==> config.mk <==
export PLATFORM = ihp-sg13g2
export DESIGN_NAME = bcd2_down
export DESIGN_NICKNAME = d
export VERILOG_FILES = /design/src/rtl/bcd2_down_pkg.sv /design/src/rtl/bcd2_down_digit.sv /design/src/rtl/bcd2_down.sv
export SDC_FILE = /design/constraint.sdc
export NUM_CORES = 1
export LEC_CHECK = 0
export BUFFER_PORTS_ARGS = -buffer_cell sg13g2_buf_4
export CORE_AREA = 24 24 87 90
export DETAILED_ROUTE_END_ITERATION = 12
export DIE_AREA = 0 0 111 114
export PLACE_DENSITY_LB_ADDON = 0.08
export SETUP_SLACK_MARGIN = 0.1
export SKIP_LAST_GASP = 1
export SYNTH_ARGS = -nofsm -noshare
export SYNTH_HDL_FRONTEND = slang
export SYNTH_SLANG_ARGS = --single-unit
==> constraint.sdc <==
create_clock -name clk -period 0.85 [get_ports clk]
set_input_delay 0.0425 -clock clk [delete_from_list [all_inputs] [get_ports clk]]
set_output_delay 0.0425 -clock clk [all_outputs]
set_load 0.02 [all_outputs]
==> src/rtl/bcd2_down_pkg.sv <==
// Shared types, constants and helpers for the two-digit BCD down counter.
package bcd2_down_pkg;

  typedef enum logic [1:0] {
    IDLE = 2'd0,
    RUN  = 2'd1,
    DONE = 2'd2
  } state_t;

  localparam logic [3:0] BCD_DIGIT_MAX = 4'd9;
  localparam logic [7:0] BCD_ZERO      = 8'h00;

  function automatic logic bcd_digit_valid(input logic [3:0] nibble);
    return (nibble <= BCD_DIGIT_MAX);
  endfunction

endpackage

==> src/rtl/bcd2_down_digit.sv <==
// One BCD digit counting down 9..0 with parallel load and a combinational borrow.
module bcd1_down
  import bcd2_down_pkg::*;
(
  input  logic       clk,
  input  logic       reset,
  input  logic       en,
  input  logic       ld,
  input  logic [3:0] ld_val,
  output logic [3:0] digit,
  output logic       borrow_out
);

  logic [3:0] digit_reg;

  // Load beats count; a decrement through zero wraps to 9 and borrows.
  always_ff @(posedge clk) begin
    if (reset) begin
      digit_reg <= 4'd0;
    end else if (ld) begin
      digit_reg <= ld_val;
    end else if (en) begin
      digit_reg <= (digit_reg == 4'd0) ? BCD_DIGIT_MAX : digit_reg - 4'd1;
    end
  end

  assign digit      = digit_reg;
  assign borrow_out = en & (digit_reg == 4'd0);

endmodule

==> src/rtl/bcd2_down.sv <==
// Two-digit BCD down counter with validated load, run/done FSM and terminal pulse.
// Optional periodic reload on terminal count when BCD2_DOWN_RELOAD_EN is defined.
module bcd2_down
  import bcd2_down_pkg::*;
(
  input  logic       clk,
  input  logic       reset,
  input  logic       load,
  input  logic [7:0] load_val,
  input  logic       x,
  output logic [7:0] bcd2_out,
  output logic       zero,
  output logic       busy,
  output logic       done,
  output logic       load_err
);

  state_t     state_reg, state_next;
  logic       done_reg, load_err_reg;
  logic       load_valid, load_ok, dec, terminal;
  logic       digit_ld;
  logic [7:0] digit_ld_val;
  logic       ones_borrow, tens_borrow;
  logic [3:0] ones_digit, tens_digit;

  assign load_valid = bcd_digit_valid(load_val[7:4]) & bcd_digit_valid(load_val[3:0]);
  assign load_ok    = load & load_valid;
  // Any load, even a rejected one, masks x on that edge.
  assign dec        = x & ~load & (state_reg == RUN);
  assign terminal   = dec & (bcd2_out == 8'h01);

`ifdef BCD2_DOWN_RELOAD_EN
  logic [7:0] reload_reg;

  always_ff @(posedge clk) begin
    if (reset) begin
      reload_reg <= BCD_ZERO;
    end else if (load_ok && (load_val != BCD_ZERO)) begin
      reload_reg <= load_val;
    end
  end

  assign digit_ld     = load_ok | terminal;
  assign digit_ld_val = load_ok ? load_val : reload_reg;
`else
  assign digit_ld     = load_ok;
  assign digit_ld_val = load_val;
`endif

  bcd1_down u_ones (
    .clk        (clk),
    .reset      (reset),
    .en         (dec),
    .ld         (digit_ld),
    .ld_val     (digit_ld_val[3:0]),
    .digit      (ones_digit),
    .borrow_out (ones_borrow)
  );

  bcd1_down u_tens (
    .clk        (clk),
    .reset      (reset),
    .en         (ones_borrow),
    .ld         (digit_ld),
    .ld_val     (digit_ld_val[7:4]),
    .digit      (tens_digit),
    .borrow_out (tens_borrow)
  );

  always_ff @(posedge clk) begin
    if (reset) begin
      state_reg    <= IDLE;
      done_reg     <= 1'b0;
      load_err_reg <= 1'b0;
    end else begin
      state_reg    <= state_next;
      done_reg     <= terminal;
      load_err_reg <= load & ~load_valid;
    end
  end

  always_comb begin
    state_next = state_reg;
    if (load_ok) begin
      state_next = (load_val != BCD_ZERO) ? RUN : IDLE;
    end else if (terminal) begin
`ifdef BCD2_DOWN_RELOAD_EN
      state_next = RUN;
`else
      state_next = DONE;
`endif
    end else if (tens_borrow) begin
      // Underflow from 00 only follows a corrupted state; park rather than keep counting.
      state_next = IDLE;
    end
  end

  assign bcd2_out = {tens_digit, ones_digit};
  assign zero     = (bcd2_out == BCD_ZERO);
  assign busy     = (state_reg == RUN);
  assign done     = done_reg;
  assign load_err = load_err_reg;

endmodule

==> results of run 1 <==
path summary, 6_finish.rpt:
| kind | end | from | slack (ns) |
|---|---|---|---|
| min | done$_SDFF_PP0_ | reset | 0.03 |
| min reg2reg | state_reg[1]$_SDFFE_PP0P_ | state_reg[1]$_SDFFE_PP0P_ | 0.37 |
| max | state_reg[0]$_SDFFE_PP0P_ | u_tens.digit[3]$_SDFFE_PP0P_ | -0.11 |
| max reg2reg | state_reg[0]$_SDFFE_PP0P_ | u_tens.digit[3]$_SDFFE_PP0P_ | -0.11 |
kinds of logic after synthesis:
logic type	after synthesis	share of synthesized area (%)
AO/OA/AOI/OAI	26	20.3
multiplexers	2	2.64
AND/OR/NAND/NOR	37	26.3
other	1	0.528
buffers and inverters	11	6.46
XOR/XNOR	1	1.06
flip-flops	12	42.7
synth_stat cells:
| cell | instances | area [um2] |
|---|---|---|
| a21o_1 | 3 | 38.1 |
| a21oi_1 | 9 | 81.6 |
| a21oi_2 | 2 | 29.0 |
| a221oi_1 | 4 | 58.1 |
| and2_1 | 1 | 9.07 |
| and3_1 | 2 | 25.4 |
| buf_1 | 1 | 7.26 |
| buf_4 | 1 | 14.5 |
| buf_8 | 1 | 23.6 |
| dfrbpq_1 | 12 | 588 |
| inv_1 | 8 | 43.5 |
| mux2_1 | 2 | 36.3 |
| nand2_1 | 4 | 29.0 |
| nand2b_1 | 1 | 9.07 |
| nand2b_2 | 1 | 14.5 |
| nand3_1 | 3 | 27.2 |
| nand3b_1 | 1 | 12.7 |
| nand4_1 | 3 | 32.7 |
| nor2_1 | 5 | 36.3 |
| nor2b_1 | 4 | 36.3 |
| nor3_1 | 5 | 45.4 |
| nor4_1 | 4 | 43.5 |
| nor4_2 | 1 | 21.8 |
| o21ai_1 | 8 | 72.6 |
| or2_1 | 2 | 18.1 |
| tiehi | 1 | 7.26 |
| xnor2_1 | 1 | 14.5 |
report_power, final:
| group | total (mW) | internal, mW | switching, mW |
|---|---|---|---|
| Sequential | 0.822 | 0.805 | 0.0170 |
| Clock | 0.208 | 0.0840 | 0.124 |
| Combinational | 0.393 | 0.208 | 0.185 |
| Total | 1.42 | 1.10 | 0.326 |
area by class of cell:
type	count	area (um2)
clock buffer	4	34.5
fill	205	1480
inverter	8	45.4
multi-input combinational	66	762
sequential	12	602
tie	12	87.1
timing repair buffer	68	793
critical path, delay by kind of cell (launching register included):
family / cells / cell delay [ns]
DFF: 1 / 0.20
and+or+nand+nor: 3 / 0.40
AOI/OAI and AO/OA: 1 / 0.05
buffers and inverters: 2 / 0.21
metal layers:
metal	part of all wire (%)	wire [um]	track usage, %	vias up
Metal4	1.7	65	0.0771	0
Metal5	0	0	0	-
Metal3	41	1550	6.59	20
Metal1	-	-	-	484
Metal2	57	2150	10.8	419
timing repair:
item	4_1_cts	5_1_grt
pin swaps	5	9
hold buffers	0	0
setup buffers	7	6
endpoints found under the setup margin	13	16
gates resized for setup	6	11
==> metrics.txt, run 1 <==
Mean Syn Cell Area 15.3 um2; Slowest-stage cell, CP nor4_2; Post-Syn Instances 90; cell area after layout 2320 um2; Final period util 113%; DR pass1 iterations 4; Iter 0 DRT Violations 85; Clk Latency, worst-skew pair 0.17 ns; hold path depth 2; vias in the first global route 899; Setup-failing EPs final 12; crit end category flop; chip height 114 um; FF-to-FF path depth 6; Total Die Area 12700 um2; Nets 183; share of cells above drive strength 1 37.1%; wire per inst 22.1 um; commonest non-fill, non-tap cell in the layout buf_1; dpl ws -0.147 ns; slowest stage delay, CP 0.21 ns; largest net degree at the start of global routing 9; Cell Chain, Critical Path nor4_2, buf_2, buf_1, nand4_1, nand3_1, a21oi_2; core area 3800 um2; total CTS buffers 3; via/cell ratio 5.43; Final Max Tran Viols 0; CTS sink cnt 12; maximum clock path buffer count 2; violated checks negative setup slack; setup TNS -0.942 ns; first-pass GRT wire length 5720 um; Routed Wire Length 3760 um; WHS 0.0261 ns; DR DRC count 0; Starting Density 36.2%; Root Buffer buf_2; power per cell area 612 nW/um2; max-fanout violation count 0; Routed Antenna Nets 0; gr ovfl total 0; tap cells 0; Max Cap Viol 0; Least-Margin Pin Slew 0.189 ns; Area growth syn-to-layout 69.0%; total placed cells including tap cells 153; crit path kind reg2reg; peak supply drop 13.0 mV; CTS clk-pin slew, worst paths 0.07 ns; Layout Cells excl Fill 170; flop and latch count out of synthesis 12; status complete, but fails checks; Final Hold Fails 0; dpl hpwl 2910 um; Synth warnings 1; Vias 923; post-layout util 61.1%; Clock Skews 0.00316 ns; most frequent cells in the layout buf_1, buf_4, tiehi, buf_2; Worst Path Max Fanout 3; critical path data arrival time 1.03 ns; Rel. slew slack 92.5%; Antenna diodes 0; Synth cell types 27; Mapped Area 1380 um2; H-Tree Depth 1; placed inst area 2050 um2; Core Rows 16; WP data required 0.92 ns; CTS tree done; RSZ-0062 raised after global routing true; all-layer global routing usage 4.23%; initial antenna violation count 0; Pleak 111 nW; GP Congestion 0.502; startpoint types flop; min cycle time layout 0.962 ns; max frequency 1040 MHz; port bufs 23; post-synthesis sequential area ratio 42.7%; final setup margin -0.112 ns; Total Power 1.42 mW; Die X-Extent 111 um; io pins 24; HP Class in2reg
(Power assumes the default switching activity.)
==> inputs of run 2 (changes only) <==
clock period = 1 ns   (was 0.85 ns; I/O delays follow)
==> run 2 against run 1 <==
  * The run now ends clean
  * Largest power group unchanged
  * Largest cell class is now multi-input gates
  * Flip-flop and latch count unchanged
  * Via count decreased by 7.2%
  * Clock power decreased by 18%
  * Routed wire length decreased by 6.9%
  * Critical path depth unchanged
==> metrics.txt, run 2 (synthesis gave the netlist of run 1 again) <==
status finished, final reports clean (was complete, but fails checks); most used cell along the critical path buf_1; Total Die Area 12700 um2 (unchanged); vias in the first global route 817 (was 899); final setup margin 0.0519 ns (was -0.112 ns); startpoint types flop (unchanged); critical path data arrival time 1.01 ns (was 1.03 ns); DR DRC count 0 (unchanged); Slowest-stage cell, CP dfrbpq_1 (was nor4_2); initial antenna violation count 0 (unchanged); io pins 24 (unchanged); Final Hold Fails 0 (unchanged); setup TNS 0 ns (was -0.942 ns); all-layer global routing usage 3.77% (was 4.23%); Cell Chain, Critical Path nand2b_2, buf_1, buf_1, nor4_2, a221oi_1, nor2b_1 (was nor4_2, buf_2, buf_1, nand4_1, nand3_1, a21oi_2); Routed Wire Length 3500 um (was 3760 um); tap cells 0 (unchanged); GP Congestion 0.503 (was 0.502); wire per inst 22.6 um (was 22.1 um); largest net degree at the start of global routing 9 (unchanged); min cycle time layout 0.948 ns (was 0.962 ns); via/cell ratio 5.53 (was 5.43); dpl ws 0.0600 ns (was -0.147 ns); peak supply drop 8.36 mV (was 13.0 mV); most frequent cells in the layout buf_1, buf_4, tiehi, o21ai_1 (was buf_1, buf_4, tiehi, buf_2); r2r setup slk 0.05 ns (was -0.11 ns); Iter 0 DRT Violations 78 (was 85); Layout fillers 220 (was 205); max frequency 1050 MHz (was 1040 MHz); HP Class in2reg (unchanged); Area growth syn-to-layout 52.0% (was 69.0%); multi-input logic area 760 um2 (was 762 um2); Routed Antenna Nets 0 (unchanged); crit path kind reg2reg (unchanged); Root Buffer buf_2 (unchanged); Antenna diodes 0 (unchanged); slowest stage delay, CP 0.19 ns (was 0.21 ns); total CTS buffers 3 (unchanged); Clk Latency, worst-skew pair 0.17 ns (about the same); gr ovfl total 0 (unchanged); H-Tree Depth 1 (unchanged); Layout Cells excl Fill 155 (was 170); DR pass1 iterations 4 (unchanged); Rel. slew slack 92.2% (was 92.5%); max-fanout violation count 0 (unchanged); Least-Margin Pin Slew 0.195 ns (was 0.189 ns); Starting Density 36.2% (unchanged); Final Max Tran Viols 0 (unchanged); port bufs 23 (unchanged); Final period util 94.8% (was 113%); CTS clk-pin slew, worst paths 0.07 ns (about the same); Setup-failing EPs final 0 (was 12); commonest non-fill, non-tap cell in the layout buf_1 (unchanged); Core Rows 16 (unchanged); CTS sink cnt 12 (unchanged); total placed cells including tap cells 130 (was 153); Pleak 119 nW (was 111 nW); chip height 114 um (unchanged); WP data required 1.07 ns (was 0.92 ns); share of cells above drive strength 1 32.3% (was 37.1%); Total Power 1.15 mW (was 1.42 mW); Vias 857 (was 923); CTS tree done (unchanged); first-pass GRT wire length 5100 um (was 5720 um); Nets 168 (was 183); dpl hpwl 2690 um (was 2910 um); Max Cap Viol 0 (unchanged); core area 3800 um2 (unchanged); Register Area 599 um2 (was 602 um2); maximum clock path buffer count 2 (unchanged); Die X-Extent 111 um (unchanged); crit end category flop (unchanged); Clock Skews 0.000882 ns (was 0.00316 ns); RSZ-0062 raised after global routing true (unchanged); power per cell area 551 nW/um2 (was 612 nW/um2); Worst Path Max Fanout 5 (was 3)
[run 2: cell count changes in the layout (fill, tap and decap cells not counted), sizes merged]
cell | before | now
buf | 72 | 57
[run 2: critical path: cells and delay by family, from the launching register on]
kind,cells,cell delay (ns)
simple gates,3,0.38
flops,1,0.19
buf+inv,2,0.16
compound gates,1,0.10
[run 2: final timing paths]
path / start / endpoint / cells past startpoint
setup reg to reg: state_reg[1]$_SDFFE_PP0P_ / u_ones.digit[3]$_SDFFE_PP0P_ / 6
setup / recovery: state_reg[1]$_SDFFE_PP0P_ / u_ones.digit[3]$_SDFFE_PP0P_ / 6
hold / removal: reset / u_tens.digit[1]$_SDFFE_PP0P_ / 2
hold reg to reg: state_reg[0]$_SDFFE_PP0P_ / state_reg[0]$_SDFFE_PP0P_ / 2
[run 2: metrics by stage]
stage / util [%] / hold WS (ns) / cell area, um2
after floorplan: - / 0.132 / 1470
after global routing: 55.0 / 0.0295 / 2090
after detailed placement: 48.0 / 0.227 / 1830
final: 55.0 / 0.0361 / 2090
after global placement: 48.0 / 0.223 / 1830
after CTS: 51.1 / 0.0354 / 1950
[run 2: what timing repair did]
item / 4_1_cts / 5_1_grt
pin swaps: 5 / 11
resized for setup: 6 / 9
setup buffers: 9 / 12
cloned: 0 / 0
endpoints found under the hold margin: 0 / 0
setup endpoints to repair: 7 / 11
hold buffers: 0 / 0
[run 2: cell type report]
| cell class | count | share of cell area, % |
|---|---|---|
| repair buffers | 53 | 27.0 |
| tie cells | 12 | 4.17 |
| flip-flops and latches | 12 | 28.6 |
| inverters | 8 | 2.17 |
| multi-input cells | 66 | 36.4 |
| clock buffers | 4 | 1.65 |
[run 2: per-layer routing]
metal | wire (um) | GRT usage [%]
Metal5 | 0 | 0
Metal4 | 197 | 0
Metal3 | 1450 | 6.05
Metal2 | 1850 | 9.49
[run 2: where the power goes]
part / total (mW) / internal, mW / switching, mW
clock network: 0.171 / 0.0713 / 0.100
registers: 0.698 / 0.683 / 0.0153
logic: 0.283 / 0.139 / 0.144
total: 1.15 / 0.893 / 0.259
==> inputs of run 3 (changes only) <==
CORE_AREA = unset   (was 24 24 87 90)
CORE_MARGIN = 24   (was unset)
CORE_UTILIZATION = 35   (was unset)
DIE_AREA = unset   (was 0 0 111 114)
==> run 3 against run 2 <==
  * Total power down 2.2%
  * Combinational power down 12%
  * Register-to-register slack better by 0.03 ns
  * Die area down 3.2%
  * Worst hold slack worse by 0.011 ns
  * Critical path depth down 1
  * Clock power up 5%
  * Largest cell class unchanged
  * Via count down 7.7%
  * Global-route usage about the same
  * First-iteration DRC count down 22%
  * Non-clock buffer count down 13
  * Setup slack better by 0.029 ns
==> metrics.txt, run 3 (synthesis gave the netlist of run 1 again) <==
WP data required 1.06 ns (was 1.07 ns); multi-input logic area 724 um2 (was 760 um2); core area 3540 um2 (was 3800 um2); crit path kind reg2reg (unchanged); Iter 0 DRT Violations 61 (was 78); Pleak 109 nW (was 119 nW); cell area after layout 1950 um2 (was 2090 um2); Routed Wire Length 3280 um (was 3500 um); GP Congestion 0.522 (was 0.503); wire per inst 23.1 um (was 22.6 um); largest net degree at the start of global routing 9 (unchanged); startpoint types flop (unchanged); Hold-fix buffers, CTS 0 (unchanged); RSZ-0062 raised after global routing true (unchanged); Root Buffer buf_2 (unchanged); placed inst area 1820 um2 (was 1830 um2); hold path depth 3 (was 2); crit end category flop (unchanged); cell internal pwr 0.873 mW (was 0.893 mW); share of cells above drive strength 1 32.4% (was 32.3%); maximum clock path buffer count 2 (unchanged); first-pass GRT wire length 5130 um (was 5100 um); HP Class in2reg (unchanged); port bufs 23 (unchanged); tap cells 0 (unchanged); Final period util 91.9% (was 94.8%); Total Die Area 12300 um2 (was 12700 um2); Final Max Tran Viols 0 (unchanged); power per cell area 577 nW/um2 (was 551 nW/um2); vias in the first global route 808 (was 817); Starting Density 38.9% (was 36.2%); Max Cap Viol 0 (unchanged); Die X-Extent 111 um (about the same); Nets 155 (was 168); critical path data arrival time 0.98 ns (was 1.01 ns); peak supply drop 5.03 mV (was 8.36 mV); H-Tree Depth 1 (unchanged); WHS 0.0255 ns (was 0.0361 ns); Area growth syn-to-layout 42.0% (was 52.0%); status finished, final reports clean (unchanged); Worst Path Max Fanout 4 (was 5); Cell Chain, Critical Path nor4_2, buf_2, nand4_1, nand3_1, a21oi_2 (was nand2b_2, buf_1, buf_1, nor4_2, a221oi_1, nor2b_1); Layout fillers 207 (was 220); Final Hold Fails 0 (unchanged); Antenna diodes 0 (unchanged); max-fanout violation count 0 (unchanged); max frequency 1090 MHz (was 1050 MHz); Metal2 WL 1710 um (was 1850 um); CTS clk-pin slew, worst paths 0.08 ns (was 0.07 ns); CTS tree done (unchanged); io pins 24 (unchanged); Core Rows 15 (was 16); dpl hpwl 2630 um (was 2690 um); dpl ws 0.0621 ns (was 0.0600 ns); CTS sink cnt 12 (unchanged); Vias 791 (was 857); min cycle time layout 0.919 ns (was 0.948 ns); Setup-failing EPs final 0 (unchanged); final setup margin 0.0808 ns (was 0.0519 ns); setup TNS 0 ns (unchanged); Routed Antenna Nets 0 (unchanged); initial antenna violation count 0 (unchanged); Rel. slew slack 90.9% (was 92.2%); DR DRC count 0 (unchanged); DR pass1 iterations 4 (unchanged); total CTS buffers 3 (unchanged); Least-Margin Pin Slew 0.228 ns (was 0.195 ns); chip height 111 um (was 114 um); Clk pwr share 15.9% (was 14.9%); Register Area 601 um2 (was 599 um2); all-layer global routing usage 3.80% (was 3.77%); Logic pwr share 22.0% (was 24.5%); gr ovfl total 0 (unchanged); P_sw 0.254 mW (was 0.259 mW); slowest stage delay, CP 0.22 ns (was 0.19 ns); Metal3 WL post-DR 1500 um (was 1450 um); Clk Latency, worst-skew pair 0.18 ns (was 0.17 ns); most frequent cells in the layout buf_4, buf_1, tiehi, a21oi_1, o21ai_1 (was buf_1, buf_4, tiehi, o21ai_1); Flop pwr share 62.1% (was 60.6%); FF-to-FF path depth 5 (was 6); Clock Skews 0.0142 ns (was 0.000882 ns); WL Metal4 70 um (was 197 um); Slowest-stage cell, CP dfrbpq_2 (was dfrbpq_1); commonest non-fill, non-tap cell in the layout buf_4 (was buf_1); sw frac 22.6% (was 22.5%); via/cell ratio 5.57 (was 5.53)
run 3: per-layer routing:
layer | share of wire [%] | vias to the layer above | track usage, %
Metal1 | - | 428 | -
Metal4 | 2.1 | 2 | 0.115
Metal5 | 0.030 | - | 0
Metal2 | 52 | 341 | 8.95
Metal3 | 46 | 20 | 6.42
run 3: worst paths after layout:
kind                                                   start                         to  slack, ns
worst min-delay path                                    load        load_err$_SDFF_PP0_       0.03
worst min register to register     state_reg[1]$_SDFFE_PP0P_  state_reg[1]$_SDFFE_PP0P_       0.30
worst max-delay path            u_tens.digit[2]$_SDFFE_PP0P_  state_reg[0]$_SDFFE_PP0P_       0.08
worst max register to register  u_tens.digit[2]$_SDFFE_PP0P_  state_reg[0]$_SDFFE_PP0P_       0.08
run 3: power by group through the flow:
stage	logic, mW	clock network [mW]	registers, mW
2_1_floorplan	0.110	0	0.725
3_3_place_gp	0.224	0	0.711
3_5_place_dp	0.225	0	0.712
4_1_cts	0.239	0.185	0.700
5_1_grt	0.275	0.200	0.702
6_report	0.248	0.179	0.700
run 3: area by class of cell:
| type | count | share of cell area, % |
|---|---|---|
| timing repair buffer | 40 | 23.5 |
| multi-input combinational | 66 | 37.1 |
| clock buffer | 4 | 1.77 |
| sequential | 12 | 30.8 |
| tie | 12 | 4.46 |
| inverter | 8 | 2.42 |
run 3: timing repair:
action                                 4_1_cts  5_1_grt
setup endpoints to repair                    8       11
gates resized for setup                      7        4
cloned                                       0        0
setup buffers                                5        4
pin swaps                                    3        5
endpoints found under the hold margin        0        0
run 3: metrics by stage:
stage	std cells	util (%)	power (mW)
final	142	55.2	1.13
after global routing	142	55.2	1.18
after CTS	138	54.1	1.12
after detailed placement	129	51.3	0.936
after global placement	129	51.3	0.936
after floorplan	101	-	0.834
run 3: critical path: cells and delay by family (launching register included):
| family | cells | cell delay (ns) |
|---|---|---|
| flip-flops | 1 | 0.22 |
| AO/OA/AOI/OAI | 1 | 0.07 |
| buffers and inverters | 1 | 0.13 |
| AND/OR/NAND/NOR | 3 | 0.37 |
